## src/rtl/regfile_wb_arbiter.sv

```systemverilog
`default_nettype none
// ============================================================================
// Module   : regfile_wb_arbiter
// Brief    : Merges two issue-lane writebacks and a buffered long-latency
//            result stream onto two registered register-file write ports.
// Revision : 1.0 - initial release
// ============================================================================
module regfile_wb_arbiter (
    input  logic        clk,
    input  logic        rst,
    input  logic        l0_valid,
    input  logic [4:0]  l0_rd,
    input  logic [31:0] l0_data,
    input  logic        l1_valid,
    input  logic [4:0]  l1_rd,
    input  logic [31:0] l1_data,
    input  logic        lu_valid,
    input  logic [4:0]  lu_rd,
    input  logic [31:0] lu_data,
    output logic        lu_ready,
    output logic        we1,
    output logic [4:0]  wr_reg1,
    output logic [31:0] wr_data1,
    output logic        we2,
    output logic [4:0]  wr_reg2,
    output logic [31:0] wr_data2,
    output logic [31:0] pend_mask
);

    localparam logic [1:0] c_CNT_FULL = 2'd2;

    // Two-entry FIFO kept as a shift pair: entry 0 is always the head.
    logic [1:0]  r_cnt;
    logic [4:0]  r_rd0, r_rd1;
    logic [31:0] r_data0, r_data1;

    logic        w_push;
    logic        w_l0_wr, w_l1_wr;
    logic [1:0]  w_lane_n, w_slots;
    logic        w_h_vld, w_s_vld;
    logic        w_h_drop, w_s_drop, w_h_dup;
    logic        w_h_disc, w_h_wr, w_h_pop;
    logic        w_s_room, w_s_wr, w_s_pop;
    logic [1:0]  w_cnt_pop, w_cnt_nxt;
    logic [4:0]  w_rd0_nxt, w_rd1_nxt;
    logic [31:0] w_data0_nxt, w_data1_nxt;

    logic [3:0]        w_c_en;
    logic [3:0][4:0]   w_c_rd;
    logic [3:0][31:0]  w_c_data;
    logic              w_p1_en, w_p2_en;
    logic [4:0]        w_p1_rd, w_p2_rd;
    logic [31:0]       w_p1_data, w_p2_data;

    assign lu_ready = rst & (r_cnt != c_CNT_FULL);
    assign w_push   = lu_valid & lu_ready;

    // Lane survivors: rd 0 is dropped, and l0 loses a same-cycle WAW to l1.
    assign w_l0_wr  = l0_valid & (l0_rd != 5'd0) & ~(l1_valid & (l1_rd == l0_rd));
    assign w_l1_wr  = l1_valid & (l1_rd != 5'd0);
    assign w_lane_n = {1'b0, w_l0_wr} + {1'b0, w_l1_wr};
    assign w_slots  = 2'd2 - w_lane_n;

    assign w_h_vld  = (r_cnt != 2'd0);
    assign w_s_vld  = (r_cnt == c_CNT_FULL);

    // A buffered result is stale if it targets x0 or a lane writes the same rd.
    assign w_h_drop = (r_rd0 == 5'd0) | (l0_valid & (l0_rd == r_rd0)) | (l1_valid & (l1_rd == r_rd0));
    assign w_s_drop = (r_rd1 == 5'd0) | (l0_valid & (l0_rd == r_rd1)) | (l1_valid & (l1_rd == r_rd1));

    // Head is superseded by an equal-rd second entry whenever a port is free to
    // drain both, which also keeps the two ports from ever sharing an rd.
    assign w_h_dup  = w_s_vld & (r_rd0 == r_rd1) & ~w_s_drop & (w_slots != 2'd0);
    assign w_h_disc = w_h_vld & (w_h_drop | w_h_dup);
    assign w_h_wr   = w_h_vld & ~w_h_disc & (w_slots != 2'd0);
    assign w_h_pop  = w_h_disc | w_h_wr;

    assign w_s_room = (w_slots == 2'd2) | ((w_slots == 2'd1) & ~w_h_wr);
    assign w_s_wr   = w_s_vld & ~w_s_drop & w_h_pop & w_s_room;
    assign w_s_pop  = w_h_pop & w_s_vld & (w_s_drop | w_s_wr);

    assign w_c_en   = {w_s_wr, w_h_wr, w_l1_wr, w_l0_wr};
    assign w_c_rd   = {r_rd1, r_rd0, l1_rd, l0_rd};
    assign w_c_data = {r_data1, r_data0, l1_data, l0_data};

    always_comb begin
        w_p1_en   = 1'b0;
        w_p1_rd   = 5'd0;
        w_p1_data = 32'd0;
        w_p2_en   = 1'b0;
        w_p2_rd   = 5'd0;
        w_p2_data = 32'd0;
        for (int i = 0; i < 4; i++) begin
            if (w_c_en[i]) begin
                if (!w_p1_en) begin
                    w_p1_en   = 1'b1;
                    w_p1_rd   = w_c_rd[i];
                    w_p1_data = w_c_data[i];
                end else if (!w_p2_en) begin
                    w_p2_en   = 1'b1;
                    w_p2_rd   = w_c_rd[i];
                    w_p2_data = w_c_data[i];
                end
            end
        end
    end

    always_comb begin
        w_cnt_pop   = r_cnt - {1'b0, w_h_pop} - {1'b0, w_s_pop};
        w_rd0_nxt   = r_rd0;
        w_data0_nxt = r_data0;
        w_rd1_nxt   = r_rd1;
        w_data1_nxt = r_data1;
        if (w_h_pop && !w_s_pop) begin
            w_rd0_nxt   = r_rd1;
            w_data0_nxt = r_data1;
        end
        if (w_push) begin
            if (w_cnt_pop == 2'd0) begin
                w_rd0_nxt   = lu_rd;
                w_data0_nxt = lu_data;
            end else begin
                w_rd1_nxt   = lu_rd;
                w_data1_nxt = lu_data;
            end
        end
        w_cnt_nxt = w_cnt_pop + {1'b0, w_push};
    end

    always_ff @(posedge clk or negedge rst) begin
        if (!rst) begin
            r_cnt    <= 2'd0;
            r_rd0    <= 5'd0;
            r_rd1    <= 5'd0;
            r_data0  <= 32'd0;
            r_data1  <= 32'd0;
            we1      <= 1'b0;
            wr_reg1  <= 5'd0;
            wr_data1 <= 32'd0;
            we2      <= 1'b0;
            wr_reg2  <= 5'd0;
            wr_data2 <= 32'd0;
        end else begin
            r_cnt    <= w_cnt_nxt;
            r_rd0    <= w_rd0_nxt;
            r_rd1    <= w_rd1_nxt;
            r_data0  <= w_data0_nxt;
            r_data1  <= w_data1_nxt;
            we1      <= w_p1_en;
            wr_reg1  <= w_p1_rd;
            wr_data1 <= w_p1_data;
            we2      <= w_p2_en;
            wr_reg2  <= w_p2_rd;
            wr_data2 <= w_p2_data;
        end
    end

    always_comb begin
        pend_mask = 32'd0;
        if (w_h_vld && (r_rd0 != 5'd0)) pend_mask[r_rd0] = 1'b1;
        if (w_s_vld && (r_rd1 != 5'd0)) pend_mask[r_rd1] = 1'b1;
    end

endmodule
`default_nettype wire

```

## config.mk

```make
export PLATFORM = asap7
export DESIGN_NAME = regfile_wb_arbiter
export DESIGN_NICKNAME = d
export VERILOG_FILES = /design/src/rtl/regfile_wb_arbiter.sv
export SDC_FILE = /design/constraint.sdc
export NUM_CORES = 1
export LEC_CHECK = 0
export BUFFER_PORTS_ARGS = -buffer_cell BUFx4_ASAP7_75t_R
export CORE_AREA = 1 1 19.2 19.4
export CORNER = BC
export CTS_CLUSTER_DIAMETER = 15
export DETAILED_ROUTE_END_ITERATION = 12
export DIE_AREA = 0 0 20.2 20.4
export RECOVER_POWER = 50
export SYNTH_ARGS = -nofsm -noshare
export SYNTH_HDL_FRONTEND = slang
export SYNTH_SLANG_ARGS = --single-unit
```

## constraint.sdc

```tcl
# times in ps, capacitances in fF
create_clock -name clk -period 420 [get_ports clk]
set_input_delay 21 -clock clk [delete_from_list [all_inputs] [get_ports clk]]
set_output_delay 21 -clock clk [all_outputs]
set_load 10 [all_outputs]
```

==> metrics.txt, run 1 <==
CP required approximately 480 ps; YS warnings 1; commonest non-fill, non-tap cells in the layout BUFx2 (334), BUFx4 (170), INVx1 (157); I/O pins ~230; Setup Skew around 5.8 ps; Max FO, Critical Path 37; clock sinks about 150; dpl hpwl 2.44 mm; power per standard cell area 12900 mW/mm2; Clock Latency Late Sink roughly 64 ps; worst slew pin tran ~310 ps; largest net degree at the start of global routing between 80 and 90; HP Class input port to register; GRT Total Usage 0.109; M3 wire len ~1.9 mm; wire length on M4 361 um; Routability Congestion 0.568; commonest non-fill, non-tap cell in the layout BUFx2; remaining antenna violation count after routing 0; r2r setup slk between 40 and 50 ps; drt first-iter violations 351; Netlist cell types 37; Placed Cells approximately 1.4k; RSZ-0062 raised after global routing false; Worst IR Drop VDD 3.40 mV; Routed WL 3.73 mm; CTS tree done; routed len/inst between 2 and 2.5 um; H-tree Lvls 4; Bufs on Longest Clock Path 2; core region area 328 um2; total grt overflow 0; drt drc 0; Via density a little under 7; CP arrival between 400 and 500 ps; first-pass GRT wire length 5.69 mm; Area growth syn-to-layout 40.4%; CTS Buf Count 17; Syn Inst Count about 940; kind of critical path register to register; final hold vios 0; Slew HR 0.0183; leakage power around 94 nW; minimum clock period about 380 ps; clk slew on worst S/H paths 14 ps; Avg Cell Area, Syn about 0.14 um2; Non-Filler Instances about 1.7k; Die Height 20.4 um; CP startpoint kind register; Mapped Area 130 um2; post-synthesis sequential area ratio 0.443; Post-CTS Setup Bufs 0; ANT cells 0; final setup vio count 0; drt first pass iters 5; fin crit share 0.904; Die X around 20 um; setup TNS 0 ps; # port buffers ~220; fmax 2640 MHz; synthesized flop and latch total 152; M2 WL ~1.4 mm; final slew viol count 0; status finished clean; Starting Density 0.396; share of layout cells above drive strength 1 0.476; # Max-Cap Violations 0; Crit. End Element register; nets@finish roughly 1.7k; Root Buffer BUFx4; Vias roughly 12k; Die ar. between 400 and 500 um2; Core Rows 67; vias in the first global route 10.9k
worst paths after layout:
path / startpoint / to / cells past startpoint
setup / recovery: r_rd0[0] / wr_data2[13] / 9
setup reg to reg: r_rd0[0] / wr_data2[13] / 9
hold reg to reg: r_data0[31] / wr_data2[31] / 2
max in group asynchronous: rst / wr_data1[25] / 5
min in group asynchronous: rst / r_data1[2] / 4
hold / removal: lu_data[24] / r_data0[24] / 4
Yosys cell counts:
cell | count | share of area
AND2x2 | 86 | 0.058
AND3x1 | 25 | 0.017
AND4x1 | 3 | 0.0024
AND5x1 | 1 | 0.00090
AO21x1 | 76 | 0.051
AO221x1 | 74 | 0.083
AO22x1 | 1 | 0.0010
AO32x1 | 68 | 0.061
AO33x2 | 1 | 0.0011
AOI211x1 | 1 | 0.0013
AOI21x1 | 37 | 0.033
AOI221x1 | 1 | 0.0016
AOI22x1 | 1 | 0.0011
BUFx2 | 60 | 0.034
BUFx3 | 15 | 0.010
BUFx4f | 5 | 0.0045
BUFx6f | 1 | 0.0011
DFFASRHQNx1 | 152 | 0.44
INVx1 | 157 | 0.053
NAND2x1 | 7 | 0.0047
NAND3x1 | 1 | 0.0012
NOR2x1 | 40 | 0.027
NOR3x1 | 3 | 0.0037
OA211x2 | 4 | 0.0036
OA21x2 | 38 | 0.030
OA222x2 | 1 | 0.0013
OA31x2 | 1 | 0.0017
OAI21x1 | 1 | 0.00090
OR2x2 | 37 | 0.025
OR3x1 | 5 | 0.0034
OR4x1 | 7 | 0.0055
OR5x1 | 1 | 0.00090
TIEHIx1 | 1 | 0.00034
TIELOx1 | 1 | 0.00034
XNOR2x1 | 3 | 0.0040
XNOR2x2 | 7 | 0.0086
XOR2x2 | 16 | 0.020
critical path, stage by stage, from the launching register on:
cell	delay [ps]
DFFASRHQNx1	82
XNOR2x2	34
OR4x1	27
OR3x1	25
NAND3x1	17
NOR3x1	37
OA211x2	71
AND2x2	31
AO221x1	21
BUFx2	14
power breakdown:
group          switching, mW  internal [mW]  leakage (nW)  total (mW)
Combinational          0.522          0.488          71.8        1.01
Sequential             0.144          0.681          17.8       0.826
Clock                  0.227          0.291          4.55       0.518
layout make-up:
type | count | area, um2
Inverter | 157 | 6.87
Clock inverter | 9 | 0.977
Tap cell | 134 | 3.91
Fill cell | 1789 | 146
Clock buffer | 23 | 4.27
Multi-Input combinational cell | 547 | 58.9
Timing Repair Buffer | 519 | 43.2
Tie cell | 153 | 6.69
Sequential cell | 152 | 57.6
cells by family (layout without fill, tap and decap cells):
| group | Yosys count | count (layout) | synth area share |
|---|---|---|---|
| DFF | 152 | 152 | 0.443 |
| other | 2 | 153 | 0.000673 |
| xor gates and xnor gates | 26 | 26 | 0.0324 |
| and+or+nand+nor | 216 | 216 | 0.149 |
| buffers and inverters | 238 | 708 | 0.102 |
| AOI/OAI and AO/OA | 305 | 305 | 0.272 |
flip-flops by register name, indices dropped and copies added (netlist names):
name	cells
r_data1	32
we1	1
r_cnt	2
r_rd1	5
r_data0	32
wr_data1	32
wr_reg1	5
wr_reg2	5
we2	1
r_rd0	5
wr_data2	32
metal layers:
| metal | up-vias | track usage | share of wire |
|---|---|---|---|
| M7 | - | 0 | 0 |
| M6 | 0 | 0 | 0 |
| M5 | 0 | 0.0256 | 0.031 |
| M4 | 136 | 0.0280 | 0.097 |
| M3 | 799 | 0.233 | 0.51 |
| M2 | 6356 | 0.242 | 0.37 |
| M1 | 4310 | - | - |
stage by stage:
step	setup slack (ps)	hold WS, ps	util	total power [mW]	area (um2)
after detailed placement	61.8	29.6	0.484	1.76	159
final	40.5	2.74	0.556	2.35	182
after CTS	51.3	0.0825	0.559	2.37	184
after global routing	33.4	0.00220	0.556	2.42	182
after global placement	64.8	29.8	0.484	1.75	159
after floorplan	130	4.10	-	1.57	137
timing repair:
action / 4_1_cts / 5_1_grt
hold buffers: 268 / 8
endpoints found under the hold margin: 165 / 10
gates resized for setup: 0 / 0
Note: power is estimated with default switching activity, not from simulation.
==> run 2: changes to the inputs <==
Clock period 420 ps to 430 ps, I/O delays scaled along.
==> run 2 against run 1 <==
Count of clock-buffer cells in the layout is 3 lower; power is 3.8% lower; sequential power is 2.8% lower; register-to-register slack better by 30 ps; non-clock buffer count is 22 lower; fmax is 5.6% higher; die area stayed put; critical path type unchanged.
==> metrics.txt, run 2 (synthesized netlist as in run 1, its figures left out) <==
status finished clean; M2 WL 1.35 mm (-1.7%); drt first pass iters 4 (-1); CP startpoint kind register; Die Height 20.4 um (unchanged); CTS Buf Count 17 (unchanged); I/O pins 225 (unchanged); fmax 2780 MHz (+5.6%); Worst IR Drop VDD 4.91 mV (+44%); Setup Skew 5.78 ps (+0.0338 ps); commonest non-fill, non-tap cell in the layout BUFx2; Via density 6.83 (-0.26%); Bufs on Longest Clock Path 2 (unchanged); Worst Reg-to-Reg Cells 9 (unchanged); Starting Density 0.396 (unchanged); setup TNS 0 ps (unchanged); kind of critical path register to register; Routability Congestion 0.581 (+2.3%); hold path depth 4 (unchanged); Post-CTS Setup Bufs 0 (unchanged); Die X 20.2 um (unchanged); Root Buffer BUFx4; final instance area 181 um2 (-1.0%); ANT cells 0 (unchanged); first-pass GRT wire length 5.69 mm (unchanged); vias in the first global route 11.0k (+0.85%); CP arrival 417 ps (-21 ps); Placed Area 159 um2 (about the same); Core Rows 67 (unchanged); Placed Cells 1388 (+0.14%); drt first-iter violations 270 (-23%); top sig layer M5; largest net degree at the start of global routing 53 (-36%); fill count 1782 (-0.39%); leakage power 92.9 nW (-1.2%); most frequent CP cell OR4x1; Vias 11.4k (-1.6%); H-tree Lvls 4 (unchanged); fin crit share 0.836 (-0.0678); M3 wire len 1.89 mm (+0.32%); Final WS setup 70.6 ps (+30.1 ps); Area growth syn-to-layout 39.0%; final core occ 0.550 (-0.00569); dpl hpwl 2.45 mm (+0.39%); final slew viol count 0 (unchanged); CP bufs+invs 1 (unchanged); worst slew pin tran 212 ps (-102 ps); critical-path cell list AO22x1 -> OR4x1 -> OR4x1 -> NAND3x1 -> NOR3x1 -> BUFx3 -> OA211x2 -> AND2x2 -> AO221x1; remaining antenna violation count after routing 0 (unchanged); RSZ-0062 raised after global routing false; HP Class input port to register; final setup vio count 0 (unchanged); wire length on M4 371 um (+2.8%); power per standard cell area 12500 mW/mm2 (-2.8%); # port buffers 223 (unchanged); CTS tree done; share of layout cells above drive strength 1 0.468 (-0.00750); clk slew on worst S/H paths 14 ps (about the same); routed len/inst 2.23 um (+1.3%); delay-heaviest family, CP simple AND/OR/NAND/NOR gates; pre-CTS setup slack 84.7 ps (+22.9 ps); core region area 328 um2 (unchanged); drt drc 0 (unchanged); FF+latch area 57.6 um2 (unchanged); Slew HR 0.337 (+0.319); Routed WL 3.74 mm (about the same); Crit. End Element register; minimum clock period 359 ps (-20.1 ps); Die ar. 412 um2 (unchanged); final hold vios 0 (unchanged); Max FO, Critical Path 37 (unchanged); commonest non-fill, non-tap cells in the layout BUFx2 (311), BUFx4 (169), INVx1 (157); CP Depth 9 (unchanged); area of the multi-input gates 58.9 um2 (unchanged); nets@finish 1641 (-1.3%); total grt overflow 0 (unchanged); GRT Total Usage 0.109 (+0.000282); clock sinks 152 (unchanged); # Max-Cap Violations 0 (unchanged); CP required 487 ps (+9 ps); Critical-path top delay cell DFFASRHQNx1; CP peak stage delay 69 ps (-13 ps); Non-Filler Instances 1672 (-1.3%); Clock Latency Late Sink 65 ps (about the same)
## run 2: cell types whose count changed in the layout (fill, tap and decap cells not counted)
cell and change:
BUFx3 +2, INVx5 +4, BUFx8 -2, BUFx2 -23, INVx4 -1, BUFx12 -1, BUFx4 -1
## run 2: final timing paths
| path | from | end | slack [ps] |
|---|---|---|---|
| max | r_rd0[4] | wr_data2[23] | 71 |
| min | lu_data[20] | r_data1[20] | 1 |
| max reg2reg | r_rd0[4] | wr_data2[23] | 71 |
| min reg2reg | r_data0[17] | wr_data2[17] | 47 |
| max in group asynchronous | rst | wr_data2[23] | 290 |
| min in group asynchronous | rst | r_data1[16] | 13 |
## run 2: worst reg2reg max path, stage by stage, from the launching register on
cell and delay, ps:
DFFASRHQNx1 69, AO22x1 33, OR4x1 26, OR4x1 32
NAND3x1 17, NOR3x1 17, BUFx3 26, OA211x2 62
AND2x2 51, AO221x1 22
## run 2: final cells by class
type,instances,area share
Multi-Input combinational cell,547,0.326
Clock buffer,20,0.0204
Timing Repair Buffer,497,0.230
Tie cell,153,0.0371
Inverter,157,0.0380
Sequential cell,152,0.319
Tap cell,134,0.0216
Clock inverter,12,0.00718
## run 2: timing repair
item                                   4_1_cts  5_1_grt
resized for setup                            0        0
hold buffers                               238       14
endpoints found under the hold margin      208       14
## run 2: layer usage
layer | GRT usage | up-vias
M7 | 0 | -
M6 | 0 | 0
M5 | 0.0291 | 0
M4 | 0.0280 | 135
M3 | 0.233 | 769
M2 | 0.241 | 6247
M1 | - | 4269
## run 2: where the power goes
part           total (mW)  internal, mW  switching (mW)
clock               0.484         0.254           0.230
sequential          0.803         0.664           0.139
combinational       0.976         0.466           0.510
## run 2: per-stage QoR
step	total power [mW]	hold WS [ps]
global placement	1.71	42.6
floorplan	1.53	4.60
global route	2.33	-0.0868
CTS	2.28	0.00505
detailed placement	1.72	42.7
finish	2.26	1.10
